`src/rtl/simon_pkg.sv`:
```
// Shared types and helpers for the Simon sequence player and its lamp decoder.
package simon_pkg;

   localparam int DEF_NUM_LEDS = 4;
   localparam int DEF_MAX_LEN  = 16;

   typedef enum logic [2:0] {
      S_IDLE,
      S_ADDR,
      S_LOAD,
      S_ON,
      S_OFF,
      S_DONE
   } player_state_t;

   typedef logic [$clog2(DEF_NUM_LEDS)-1:0] led_idx_t;

   // Base time divided by 2^sp, clamped to at least one clock.
   function automatic int unsigned scaled_time(input int unsigned base, input logic [1:0] sp);
      int unsigned t;
      t = base >> sp;
      return (t == 0) ? 1 : t;
   endfunction

endpackage

```
`src/rtl/led_onehot_decoder.sv`:
```
// Combinational lamp index to zero-extended one-hot drive; zero output and bad=1 for indices >= NUM_LEDS.
module led_onehot_decoder #(
   parameter int NUM_LEDS = 4,
   parameter int OUT_W    = 10,
   parameter int IDX_W    = (NUM_LEDS > 1) ? $clog2(NUM_LEDS) : 1
) (
   input  logic [IDX_W-1:0] idx,
   output logic [OUT_W-1:0] onehot,
   output logic             bad
);

   always_comb begin
      onehot = '0;
      for (int i = 0; i < NUM_LEDS; i++) begin
         onehot[i] = (idx == IDX_W'(i));
      end
      bad = (32'(idx) >= NUM_LEDS);
   end

endmodule

```
`src/rtl/sequence_player.sv`:
```
// Plays len+1 stored lamp indices with on/off timing scaled by 2^speed; one item takes 2+on_t+off_t clocks.
// Registered outputs only; abort returns to IDLE on the next edge and start is ignored while busy.
module sequence_player
   import simon_pkg::*;
#(
   parameter int          NUM_LEDS = DEF_NUM_LEDS,
   parameter int          OUT_W    = 10,
   parameter int          MAX_LEN  = DEF_MAX_LEN,
   parameter int unsigned ON_CYC   = 25_000_000,
   parameter int unsigned OFF_CYC  = 25_000_000,
   parameter int          IDX_W    = (NUM_LEDS > 1) ? $clog2(NUM_LEDS) : 1,
   parameter int          AW       = $clog2(MAX_LEN)
) (
   input  logic             clk,
   input  logic             reset,
   input  logic             start,
   input  logic [AW-1:0]    len,
   input  logic [1:0]       speed,
   input  logic             abort,
   output logic [AW-1:0]    mem_addr,
   input  logic [IDX_W-1:0] mem_data,
   output logic [OUT_W-1:0] led_out,
   output logic             busy,
   output logic             done,
   output logic             err
);

   localparam int unsigned MAX_CYC = (ON_CYC > OFF_CYC) ? ON_CYC : OFF_CYC;
   localparam int          TW      = $clog2(MAX_CYC + 1);

   player_state_t    state;
   logic [TW-1:0]    timer;
   logic [AW-1:0]    len_q;
   logic [1:0]       speed_q;
   logic [TW-1:0]    on_load;
   logic [TW-1:0]    off_load;
   logic [OUT_W-1:0] dec_onehot;
   logic             dec_bad;

   assign on_load  = TW'(scaled_time(ON_CYC, speed_q) - 1);
   assign off_load = TW'(scaled_time(OFF_CYC, speed_q) - 1);

   // Decoded straight from the memory output so the lamp lights on the edge leaving LOAD.
   led_onehot_decoder #(
      .NUM_LEDS (NUM_LEDS),
      .OUT_W    (OUT_W),
      .IDX_W    (IDX_W)
   ) u_dec (
      .idx    (mem_data),
      .onehot (dec_onehot),
      .bad    (dec_bad)
   );

   always_ff @(posedge clk or negedge reset) begin
      if (!reset) begin
         state    <= S_IDLE;
         timer    <= '0;
         len_q    <= '0;
         speed_q  <= '0;
         mem_addr <= '0;
         led_out  <= '0;
         busy     <= 1'b0;
         done     <= 1'b0;
         err      <= 1'b0;
      end else if (abort && state != S_IDLE) begin
         state   <= S_IDLE;
         led_out <= '0;
         busy    <= 1'b0;
         done    <= 1'b0;
      end else begin
         done <= 1'b0;
         case (state)
            S_IDLE: begin
               if (start && !abort) begin
                  len_q    <= len;
                  speed_q  <= speed;
                  err      <= 1'b0;
                  mem_addr <= '0;
                  busy     <= 1'b1;
                  state    <= S_ADDR;
               end
            end
            S_ADDR: state <= S_LOAD;
            S_LOAD: begin
               led_out <= dec_onehot;
               if (dec_bad) err <= 1'b1;
               timer   <= on_load;
               state   <= S_ON;
            end
            S_ON: begin
               if (timer == '0) begin
                  led_out <= '0;
                  timer   <= off_load;
                  state   <= S_OFF;
               end else begin
                  timer <= timer - 1'b1;
               end
            end
            S_OFF: begin
               if (timer == '0) begin
                  if (mem_addr == len_q) begin
                     done  <= 1'b1;
                     state <= S_DONE;
                  end else begin
                     mem_addr <= mem_addr + 1'b1;
                     state    <= S_ADDR;
                  end
               end else begin
                  timer <= timer - 1'b1;
               end
            end
            S_DONE: begin
               busy  <= 1'b0;
               state <= S_IDLE;
            end
            default: state <= S_IDLE;
         endcase
      end
   end

endmodule
```
`config.mk`:
```
export PLATFORM = asap7
export DESIGN_NAME = sequence_player
export DESIGN_NICKNAME = d
export VERILOG_FILES = /design/src/rtl/simon_pkg.sv /design/src/rtl/led_onehot_decoder.sv /design/src/rtl/sequence_player.sv
export SDC_FILE = /design/constraint.sdc
export NUM_CORES = 1
export LEC_CHECK = 0
export BUFFER_PORTS_ARGS = -buffer_cell BUFx4_ASAP7_75t_R
export CAP_MARGIN = 20
export CORE_ASPECT_RATIO = 2
export CORE_MARGIN = 1.2
export CORE_UTILIZATION = 55
export CORNER = TC
export DETAILED_ROUTE_END_ITERATION = 8
export GPL_TIMING_DRIVEN = 0
export PLACE_DENSITY = 0.76
export SYNTH_ARGS = -nofsm -noshare
export SYNTH_HDL_FRONTEND = slang
export SYNTH_SLANG_ARGS = --single-unit
```
`constraint.sdc`:
```
# times in ps, capacitances in fF
create_clock -name clk -period 550 [get_ports clk]
set_clock_uncertainty 10 [all_clocks]
set_input_delay 110 -clock clk [delete_from_list [all_inputs] [get_ports clk]]
set_output_delay 110 -clock clk [all_outputs]
set_load 2 [all_outputs]
```
=== Yosys cells after proc, flatten, opt, wreduce, memory -nomap -nowiden ===
Cells that the tools add are included.

* Flip-flop bits (word level): 50
* Bits in latches: 0
* Memory bits (writable): 0
* Bits in read-only memories: 0
* Bits of input ports: 12
* Output and inout port bits: 17
* Word-level logic and storage cells: 71
* Memories: 0

* $add $sub $neg: 3
* Multiply operators: 0
* Div/mod/pow operators: 0
* Order comparisons: 0
* Eq/ne operators: 16
* Shift-type cells: 1
* Multiplexer cells: 24
* Bitwise gates (word level): 1
* Reductions and logical operators: 18

{| class="wikitable"
|+ Operator list
! operator !! number
|-
| $mux W25 || 3
|-
| $pmux W25 S3 || 1
|-
| $sub A25 B1 Y25 const B || 2
|-
| $logic_not A32 Y1 || 1
|-
| $shr A25 B2 Y32 const A || 1
|-
| $logic_not A25 Y1 || 1
|-
| $mux W10 || 2
|-
| $pmux W10 S2 || 1
|-
| $mux W3 || 5
|-
| $pmux W3 S5 || 1
|-
| $mux W4 || 3
|-
| $reduce_bool A3 Y1 || 4
|-
| $ne A3 B3 Y1 const B || 3
|-
| $reduce_and A3 Y1 || 3
|-
| $ne A2 B2 Y1 const B || 4
|-
| $pmux W4 S2 || 1
|-
| $eq A3 B2 Y1 const B || 2
|-
| $eq A3 B3 Y1 const B || 2
|-
| $mux W1 || 6
|-
| $reduce_and A5 Y1 || 1
|-
| $add A4 B1 Y4 const B || 1
|-
| $eq A2 B2 Y1 const B || 2
|-
| $eq A4 B4 Y1 || 1
|-
| $reduce_and A2 Y1 || 2
|-
| other kinds (9) || 10
|}

=== Longest topological paths before layout ===
Gate-level depths: netlist of the first run.

* Word-level depth: 6
* Mapped depth: 8
* Depth with buffers taken out: 6

=== Modules after synthesis ===
A second synthesis of the first run with hierarchy kept.

* Cell total of the unflattened synthesis: 319
* Area total of the unflattened synthesis: 46.044 um^2

{| class="wikitable"
|+ By module, submodules not included
! module !! times used !! cells an instance !! area an instance (um^2) !! seq. area each (um^2)
|-
| sequence_player || 1 || 306 || 45.023 || 19.333
|-
| led_onehot_decoder || 1 || 13 || 1.021 || 0.000
|}

=== Least setup slack after synthesis of the first run ===
OpenSTA, ideal clock, no wires.

* Path kind: register to register
* From: reg timer[1]
* To: reg timer[9]
* Library setup time: 27.0 ps
* Arrival time: 289.5 ps
* Data required time: 513.0 ps
* Setup slack: 223.5 ps
* Cell stages (with the launch flop): 8
* Path buffers: 1
* Period minus slack after synthesis: 326.5 ps
* Cell sequence: DFFASRHQNx1 -> AND5x2 -> AND4x2 -> AO21x2 -> NAND2x2 -> BUFx12f -> OA21x2 -> OAI22x1

* Longest elaborated chain between the ends: 3
* Elaborated cells between the ends (all ways): 7
* Classes of those cells: add/sub (1); eq/ne (1); mux (3); reduce/logical (2)

{| class="wikitable"
|+ Ends and longest elaborated chain
! what !! line !! source
|-
| start, declared || sequence_player.sv:32 || <nowiki>logic [TW-1:0] timer;</nowiki>
|-
| start signal, assigned || sequence_player.sv:87 || <nowiki>timer <= on_load;</nowiki>
|-
| start signal, assigned || sequence_player.sv:93 || <nowiki>timer <= off_load;</nowiki>
|-
| start signal, assigned || sequence_player.sv:96 || <nowiki>timer <= timer - 1'b1;</nowiki>
|-
| $sub A25 B1 Y25 / $logic_not A25 Y1 (equally long branches) || - ||
|-
| $mux W25 (tied with other cells) || sequence_player.sv:100 || <nowiki>if (timer == '0) begin</nowiki>
|-
| $pmux W25 S3 / $reduce_and A3 Y1 (equally long branches) || - ||
|}

Several ways; a longest one is shown, not always the timed one. The select of a mux whose other input is x is not followed.
A chain may end at the register's enable or synchronous reset.

=== Worst setup path after layout of the first run ===
* From: reg timer[1]
* To: reg timer[6]

The elaborated chain is that of the path after synthesis.

==> metrics.md, run 1 <==
| Metric | Value |
|---|---|
| Status | complete, no violations |
| CP Launch Type | flop |
| Synth area leader | DFFASRHQNx1 |
| VDD IR max | 1974 uV |
| Clk slew on worst S/H paths | 25 ps |
| Synth Instances | 302 |
| Least-Margin Pin Slew | 110.9 ps |
| Final Hold Viols | 0 |
| P&R area growth vs syn | 18.30% |
| Worst Setup End Kind | flop |
| Share of cells above drive strength 1 | 0.2842 |
| CP peak stage delay | 85 ps |
| Netlist cell types | 39 |
| Mean post-synth cell area | 0.1401 um^2 |
| # setup viols final | 0 |
| Final period util | 0.6552 |
| Fmax achieved | 2.775 GHz |
| CTS Buffer Depth | 2 |
| Wire length on M3 | 524 um |
| NumNets Final | 391 |
| Global-route wire length before repair | 1421 um |
| Drt pass-1 iters | 4 |
| Max-cap violations | 0 |
| Async SR Flop Fraction | 1.000 |
| GP Congestion | 0.5087 |
| Worst skew pair latency | 58 ps |
| M2 Routed Length | 267 um |
| Post-synth top area share | 0.3942 |
| Fin. max-slew vios | 0 |
| Lkg Pwr | 35.07 nW |
| DRC viols | 0 |
| Worst path slowest cell | DFFASRHQNx1 |
| Crit path required time | 582 ps |
| Synth Flop Type | DFFASRHQNx1 |
| Pwr dens | 9882 nW/um^2 |
| Clk sinks | 44 |
| Min Tclk post-route | 360.4 ps |
| Vias in the first global route | 2895 |
| Die Y | 14.80 um |
| TritonCTS buffer count | 5 |
| Top post-synthesis cells by count | 44 x DFFASRHQNx1, 34 x AO21x1, 25 x INVx1 |
| Initial Util | 0.5657 |
| Hold_buf cts | 0 |
| 1st-iter DRT viols | 79 |
| CTS tree | done |
| Largest net degree at the start of global routing | 45 |
| RSZ-0062 raised after global routing | false |
| Most area-consuming cells after synthesis | DFFASRHQNx1 39%, AO21x1 7.0%, AND3x1 4.5%, OA21x2 4.1%, AOI21x1 3.9% |
| HPWL Detailed | 655 um |
| Min-Delay Path Class | reg -> reg |
| Register bit total from synthesis | 44 |
| Die Area | 127.3 um^2 |
| Cell area after synthesis | 42.31 um^2 |
| I/O pin cnt | 29 |
| WL M4 | 57 um |
| Inst Count DP | 462 |
| Wire per inst | 1.862 um |
| DR vias | 3057 |
| Clk root buf | BUFx4 |
| Port buffer count | 21 |
| Grt total ovfl | 0 |
| Core area | 74.80 um^2 |
| Die X | 8.601 um |
| Most frequent cell after synthesis | DFFASRHQNx1 |
| Post-route insts no fill | 470 |
| Setup Crit Path Kind | reg -> reg |
| Inserted Diodes | 0 |
| Crit-path max FO | 10 |
| GRT Resource Usage Total | 0.08823 |
| Total Neg Setup Slack | 0 ps |
| Worst EP arrival | 392 ps |
| H-tree depth | 2 |
| Via-per-instance ratio | 6.504 |
| Rel. slew slack | 0.6534 |
| Post-CTS Resized | 0 |
| Crit-path cells | AND5x2 -> AND4x2 -> AOI21x1 -> OAI21x1 -> BUFx2 -> OA22x2 |
| Row cnt | 45 |
| Antenna Violating Nets Remaining | 0 |
| Setup repair bufs after CTS | 0 |
| Final wirelength | 875 um |
| Hold_ws | 46.25 ps |
| Sequential fraction of the synthesis area | 0.3942 |
| Synth warn | 1 |
## report_power, final
group / internal [mW] / leakage (nW) / total (mW) / switching, mW
clock network: 0.0261 / 0.972 / 0.0559 / 0.0298
registers: 0.136 / 7.44 / 0.177 / 0.0413
logic: 0.127 / 26.7 / 0.261 / 0.135
## cell type report
class / instances / area (um^2)
plain buffers: 24 / 2.260
clock buffers: 8 / 0.8311
fillers: 419 / 24.74
inverters: 25 / 1.094
multi-input cells: 207 / 22.19
flip-flops and latches: 44 / 16.68
well taps: 90 / 2.624
tie cells: 51 / 2.231
repair buffers: 21 / 2.143
## registers in the layout, indices dropped and copies added, names as in the netlist
signal / count
led_out: 4
state: 3
speed_q: 2
len_q: 4
mem_addr: 4
done: 1
busy: 1
timer: 25
## placed cells by master, fill, tap and decap left out, types with 8 or more instances in the layout
master and n:
OR3x1 10, OAI21x1 12, NAND2x1 13, OAI22x1 8, OA21x2 17, TIEHIx1 44
AND3x1 22, DFFASRHQNx1 44, NOR2x1 17, AOI21x1 14, INVx1 25, BUFx2 15
AO21x1 34, BUFx4 26
## kinds of logic after synthesis
logic type             Yosys count  synth area share
AO/OA/AOI/OAI                  105            0.2729
AND/OR/NAND/NOR                 95            0.2247
buffers and inverters           49           0.07926
XOR/XNOR                         7           0.02688
flip-flops                      44            0.3942
other                            2          0.002068
## metal layers
layer  vias to the layer above  global-route usage  share of wire
M5                           0             0.02872          0.030
M3                         164              0.2172           0.60
M2                        1702              0.1573           0.31
M7                           -                   0              0
M1                        1166                   -              -
M4                          25             0.01831          0.065
M6                           0                   0              0
## critical path, delay by kind of cell, from the launching register on
kind	cells	cell delay, ps
AND/OR/NAND/NOR	2	104
AO/OA/AOI/OAI	3	89
flip-flops	1	85
buffers and inverters	1	52
## metrics by stage
| stage | instance area, um^2 | setup slack, ps | utilization | total power, mW |
|---|---|---|---|---|
| after floorplan | 44.45 | 223.5 | - | 0.3962 |
| after global placement | 49.22 | 193.9 | 0.6581 | 0.4361 |
| after detailed placement | 49.22 | 195.0 | 0.6581 | 0.4396 |
| after CTS | 50.05 | 195.0 | 0.6692 | 0.4942 |
| after global routing | 50.05 | 183.2 | 0.6692 | 0.5116 |
| final | 50.05 | 189.6 | 0.6692 | 0.4946 |
## path summary, 6_finish.rpt
path / from / endpoint / slack [ps] / depth (start not counted)
max: timer[1]$_DFFE_PN0P_ / timer[6]$_DFFE_PN0P_ / 190 / 6
min: timer[15]$_DFFE_PN0P_ / timer[15]$_DFFE_PN0P_ / 46 / 1
max reg2reg: timer[1]$_DFFE_PN0P_ / timer[6]$_DFFE_PN0P_ / 190 / 6
min reg2reg: timer[15]$_DFFE_PN0P_ / timer[15]$_DFFE_PN0P_ / 46 / 1
max in group asynchronous: reset / speed_q[0]$_DFFE_PN0P_ / 440 / 1
min in group asynchronous: reset / led_out[2]$_DFFE_PN0P_ / 57 / 1
Power figures use the tool's default switching activity.
==> run 2: changes to the inputs <==
Settings changed: CORE_UTILIZATION 55 to 54, PLACE_DENSITY 0.76 to 0.78.
Clock period 550 ps to 330 ps, I/O delays scaled along.
==> metrics.md, run 2 (synthesized netlist as in run 1, its figures left out) <==
| Metric | Value |
|---|---|
| Placed Area | 49.22 um^2 |
| Die Y | 14.92 um |
| Max-cap violations | 0 |
| Fin area | 52.50 um^2 |
| DR vias | 3164 |
| GRT Resource Usage Total | 0.08675 |
| Grt total ovfl | 0 |
| Port buffer count | 21 |
| Most frequent cells in the layout | 44 x DFFASRHQNx1, 44 x TIEHIx1, 34 x AO21x1 |
| Worst skew pair latency | 58 ps |
| NumNets Final | 413 |
| Setup Crit Path Kind | reg -> reg |
| Hold_ws | 15.02 ps |
| Clk slew on worst S/H paths | 23 ps |
| Worst r2r dst | mem_addr[2]$_DFFE_PN0P_ |
| Row cnt | 45 |
| 1st-iter DRT viols | 117 |
| Antenna Violating Nets Remaining | 0 |
| Max FFs per register | 25 |
| CP Launch Type | flop |
| Total Neg Setup Slack | 0 ps |
| Final Core Density | 0.6958 |
| Fmax achieved | 3.087 GHz |
| Final wirelength | 882 um |
| RSZ-0062 raised after global routing | true |
| VDD IR max | 3549 uV |
| Die Area | 129.2 um^2 |
| Worst path slowest cell | DFFASRHQNx1 |
| Final Hold Viols | 0 |
| # setup viols final | 0 |
| TritonCTS buffer count | 5 |
| Rel. slew slack | 0.6507 |
| Least-Margin Pin Slew | 111.8 ps |
| Total Power | 874.2 uW |
| Setup slack, reg-to-reg | 6 ps |
| Critical Path Sink | mem_addr[2]$_DFFE_PN0P_ |
| Min Tclk post-route | 323.9 ps |
| CTS Buffer Depth | 2 |
| Register-to-Register Path Depth | 7 |
| GP Congestion | 0.5255 |
| Via-per-instance ratio | 6.431 |
| Wire per inst | 1.793 um |
| Lkg Pwr | 39.25 nW |
| DRC viols | 0 |
| Global-route wire length before repair | 1464 um |
| P&R area growth vs syn | 24.09% |
| Worst R2R Start | timer[0]$_DFFE_PN0P_ |
| CP peak stage delay | 65 ps |
| Pwr dens | 16650 nW/um^2 |
| Worst Setup End Kind | flop |
| H-tree depth | 2 |
| Worst EP arrival | 354 ps |
| Vias in the first global route | 3042 |
| Fin. max-slew vios | 0 |
| Largest net degree at the start of global routing | 45 |
| Core area | 75.45 um^2 |
| Inserted Diodes | 0 |
| Largest Register | timer |
| Clk root buf | BUFx4 |
| Min-Delay Path Class | in -> async |
| I/O pin cnt | 29 |
| CTS tree | done |
| Status | complete, no violations |
| Initial Util | 0.5608 |
| Clk sinks | 44 |
| Die X | 8.659 um |
| Final period util | 0.9816 |
| Crit-path max FO | 10 |
| HPWL Detailed | 654.4 um |
| Share of cells above drive strength 1 | 0.3358 |
| Hold_buf cts | 0 |
| Crit-path cells | AND5x2 -> AND4x1 -> BUFx3 -> NAND3x1 -> OR3x1 -> OA21x2 -> AOI21x1 |
| Crit path launch | timer[0]$_DFFE_PN0P_ |
| Crit path required time | 360 ps |
| Drt pass-1 iters | 3 |
run 2: cell types whose count changed in the layout (fill, tap and decap cells not counted), sizes merged:
cell and delta:
BUF +22
run 2: repair_timing:
action	CTS	global route
setup buffers	15	8
pin swaps	6	4
gates resized for setup	4	5
setup endpoints to repair	29	23
run 2: area by class of cell:
type | count | area (um^2)
tie cells | 51 | 2.231
multi-input cells | 207 | 22.42
repair buffers | 44 | 4.214
inverters | 25 | 1.094
well taps | 90 | 2.624
flip-flops and latches | 44 | 16.68
fillers | 414 | 22.95
clock buffers | 8 | 0.8311
plain buffers | 23 | 2.406
run 2: through the flow:
stage	std cells	worst slack, ps
2_1_floorplan	351	3.460
3_3_place_gp	462	-26.21
3_5_place_dp	462	-25.34
4_1_cts	485	0.5110
5_1_grt	492	-1.157
6_report	492	6.071
run 2: how the worst min path moves through the flow:
stage | startpoint | to | slack [ps] | cells past startpoint
finish | reset | led_out[1]$_DFFE_PN0P_ | 15 | 1
global route | reset | led_out[3]$_DFFE_PN0P_ | 14 | 1
CTS | reset | busy$_DFFE_PN0P_ | 16 | 1
detailed placement | timer[19]$_DFFE_PN0P_ | timer[19]$_DFFE_PN0P_ | 47 | 1
global placement | timer[19]$_DFFE_PN0P_ | timer[19]$_DFFE_PN0P_ | 47 | 1
floorplan | reset | busy$_DFFE_PN0P_ | 35 | 0
run 2: layer usage:
metal / global-route usage / vias to the layer above / routed length (um)
M7: 0 / - / 0
M6: 0 / 0 / 0
M5: 0.02602 / 0 / 25
M4: 0.01345 / 22 / 52
M3: 0.2115 / 158 / 537
M2: 0.1610 / 1776 / 267
M1: - / 1208 / -
run 2: critical path, delay by kind of cell (launching register included):
family / cells / cell delay (ps)
buf+inv: 1 / 32
compound gates: 2 / 40
flops: 1 / 65
simple gates: 4 / 156
run 2: power breakdown:
part / switching [mW] / total (mW) / internal [mW] / leakage [nW]
clock network: 0.0493 / 0.0928 / 0.0435 / 0.972
registers: 0.0530 / 0.280 / 0.227 / 7.44
logic: 0.254 / 0.502 / 0.248 / 30.8
==> run 3: changes to the inputs <==
Settings changed: ABC_AREA set to 1, CORE_UTILIZATION 54 to 55, PLACE_DENSITY 0.78 to 0.79.
==> metrics.md, run 3 <==
| Metric | Value |
|---|---|
| Die Y | 15.64 um |
| CP Launch Type | flop |
| Netlist cell types | 30 |
| M2 GRT Util | 0.1464 |
| Most frequent cell after synthesis | NAND2x1 |
| Largest Register | timer |
| Synth area leader | DFFASRHQNx1 |
| Hold_buf cts | 0 |
| Sequential fraction of the synthesis area | 0.3461 |
| Row cnt | 48 |
| Vias in the first global route | 3267 |
| CTS Buffer Depth | 2 |
| GP Congestion | 0.4977 |
| Worst Setup End Kind | flop |
| Crit-path max FO | 10 |
| GRT Max-Usage Layer | M3 |
| Mean post-synth cell area | 0.1302 um^2 |
| Initial Util | 0.5690 |
| P_sw | 502.8 uW |
| Total Power | 1.089 mW |
| Fmax achieved | 3.088 GHz |
| Synth warn | 1 |
| Fill cells | 463 |
| Worst EP arrival | 355 ps |
| Int Power | 586.4 uW |
| I/O pin cnt | 29 |
| Max FFs per register | 25 |
| VDD IR max | 4731 uV |
| Wire per inst | 1.569 um |
| Clock share of power | 0.091 |
| DRC viols | 0 |
| Global-route wire length before repair | 1508 um |
| CTS tree | done |
| Rel. slew slack | 0.6526 |
| Largest net degree at the start of global routing | 45 |
| # setup viols final | 0 |
| Setup Crit Path Kind | reg -> reg |
| Net Sw Frac | 0.4616 |
| Synth Instances | 370 |
| Clk root buf | BUFx4 |
| Worst skew pair latency | 59 ps |
| NumNets Final | 491 |
| Most frequent cells in the layout | 48 x NAND2x1, 46 x NOR2x1, 44 x DFFASRHQNx1, 44 x TIEHIx1 |
| Share of cells above drive strength 1 | 0.2917 |
| Drt pass-1 iters | 2 |
| M3 Track Usage GR | 0.2117 |
| Min-Delay Path Class | in -> async |
| Die Area | 141.0 um^2 |
| Grt M4 use | 0.01644 |
| Pwr dens | 18350 nW/um^2 |
| Antenna Violating Nets Remaining | 0 |
| TritonCTS buffer count | 5 |
| Clk slew on worst S/H paths | 27 ps |
| Least-Margin Pin Slew | 111.2 ps |
| Core area | 84.68 um^2 |
| Grt total ovfl | 0 |
| Via-per-instance ratio | 5.840 |
| Most common cell after layout, fill and taps aside | NAND2x1 |
| Die X | 9.018 um |
| Synth Flop Type | DFFASRHQNx1 |
| Top post-synthesis cells by count | 50 x NAND2x1, 47 x NOR2x1, 44 x DFFASRHQNx1 |
| Register bit total from synthesis | 44 |
| Comb pwr share | 0.628 |
| Port buffer count | 21 |
| Fin. max-slew vios | 0 |
| RSZ-0062 raised after global routing | true |
| HPWL Detailed | 702.2 um |
| P&R area growth vs syn | 23.21% |
| Lkg Pwr | 44.33 nW |
| Post-synth top area share | 0.3461 |
| Final wirelength | 904 um |
| Inserted Diodes | 0 |
| Cell area after synthesis | 48.19 um^2 |
| Min Tclk post-route | 323.8 ps |
| Most area-consuming cells after synthesis | DFFASRHQNx1 35%, OAI21x1 9.9%, NAND2x1 9.1%, NOR2x1 8.5%, AOI21x1 6.3% |
| Final Core Density | 0.7011 |
| Async SR Flop Fraction | 1.000 |
| GRT Resource Usage Total | 0.08411 |
| Final Hold Viols | 0 |
| H-tree depth | 2 |
| DR vias | 3364 |
| Clk sinks | 44 |
| Max-cap violations | 0 |
| 1st-iter DRT viols | 19 |
| Crit path required time | 361 ps |
| Final period util | 0.9812 |
| Sequential Power Share | 0.281 |
| Status | complete, no violations |
[run 3: cell count changes after synthesis, moves of 9 or more]
cell / change
AND3x1: -9
AO21x1: -14
AOI21x1: +12
INVx1: +16
NAND2x1: +37
NOR2x1: +30
NOR2x2: +9
OA21x2: -14
OAI21x1: +29
XOR2x2: +15
[run 3: path summary, 6_finish.rpt]
kind                                       start                endpoint  slack [ps]  cells after the start
min in group clk                        speed[1]  speed_q[1]$_DFFE_PN0P_          21                      2
min                                        reset    timer[2]$_DFFE_PN0P_          12                      1
max in group asynchronous                  reset    len_q[0]$_DFFE_PN0P_         266                      1
min reg2reg                timer[24]$_DFFE_PN0P_   timer[24]$_DFFE_PN0P_          58                      1
max                        timer[13]$_DFFE_PN0P_   timer[22]$_DFFE_PN0P_           6                     10
max reg2reg                timer[13]$_DFFE_PN0P_   timer[22]$_DFFE_PN0P_           6                     10
[run 3: final cells by class]
class                           count  area (um^2)  share of cell area
Inverter                           45        2.041             0.03438
Multi-Input combinational cell    262        27.83              0.4688
Tie cell                           51        2.231             0.03757
Sequential cell                    44        16.68              0.2809
Timing Repair Buffer               53        5.001             0.08423
Buffer                             17        1.910             0.03217
Clock buffer                        6       0.7144             0.01203
Clock inverter                      2       0.1604            0.002701
Tap cell                           96        2.799             0.04715
[run 3: repair_timing]
item / 4_1_cts / 5_1_grt
resized for setup: 4 / 3
setup endpoints to repair: 33 / 29
gates cloned: 0 / 0
hold endpoints to repair: 0 / 0
setup buffers: 14 / 18
pin swaps: 6 / 6
[run 3: kinds of logic after synthesis]
kind of cell	Yosys count	synth area share
and+or+nand+nor	153	0.3059
other	2	0.001815
AOI/OAI and AO/OA	93	0.2121
buffers and inverters	62	0.08079
xor gates and xnor gates	16	0.05325
DFF	44	0.3461
[run 3: worst max-delay path, stage by stage (launching register included)]
cell         delay, ps
DFFASRHQNx1         76
NAND2x1             28
NOR2x1              25
NAND2x2             21
INVx2               12
NAND2x2             16
NOR2x1              19
AOI21x1             30
BUFx6f              32
NOR2x1              16
AOI21x1             16
[run 3: metal layers]
layer | vias up | share of wire | wire length (um)
M5 | 0 | 0.030 | 27
M7 | - | 0 | 0
M4 | 23 | 0.052 | 47
M1 | 1336 | - | -
M2 | 1878 | 0.29 | 262
M6 | 0 | 0 | 0
M3 | 127 | 0.63 | 566
[run 3: power by group through the flow]
stage          registers (mW)  logic, mW  clock network, mW
2_1_floorplan           0.317      0.530                  0
3_3_place_gp            0.325      0.595                  0
3_5_place_dp            0.327      0.602                  0
4_1_cts                 0.308      0.654             0.0999
5_1_grt                 0.310      0.715              0.104
6_report                0.306      0.684             0.0989
[run 3: through the flow]
stage	setup TNS [ps]	hold slack, ps	instance area [um^2]	setup slack (ps)	cells
2_1_floorplan	0	34.84	50.33	10.27	419
6_report	0	12.24	59.37	6.208	576
5_1_grt	-3.103	13.56	59.37	-2.795	576
4_1_cts	-0.5862	14.60	57.58	-0.5862	558
3_5_place_dp	-375.6	53.99	55.27	-19.73	536
3_3_place_gp	-268.4	52.83	55.27	-17.01	536
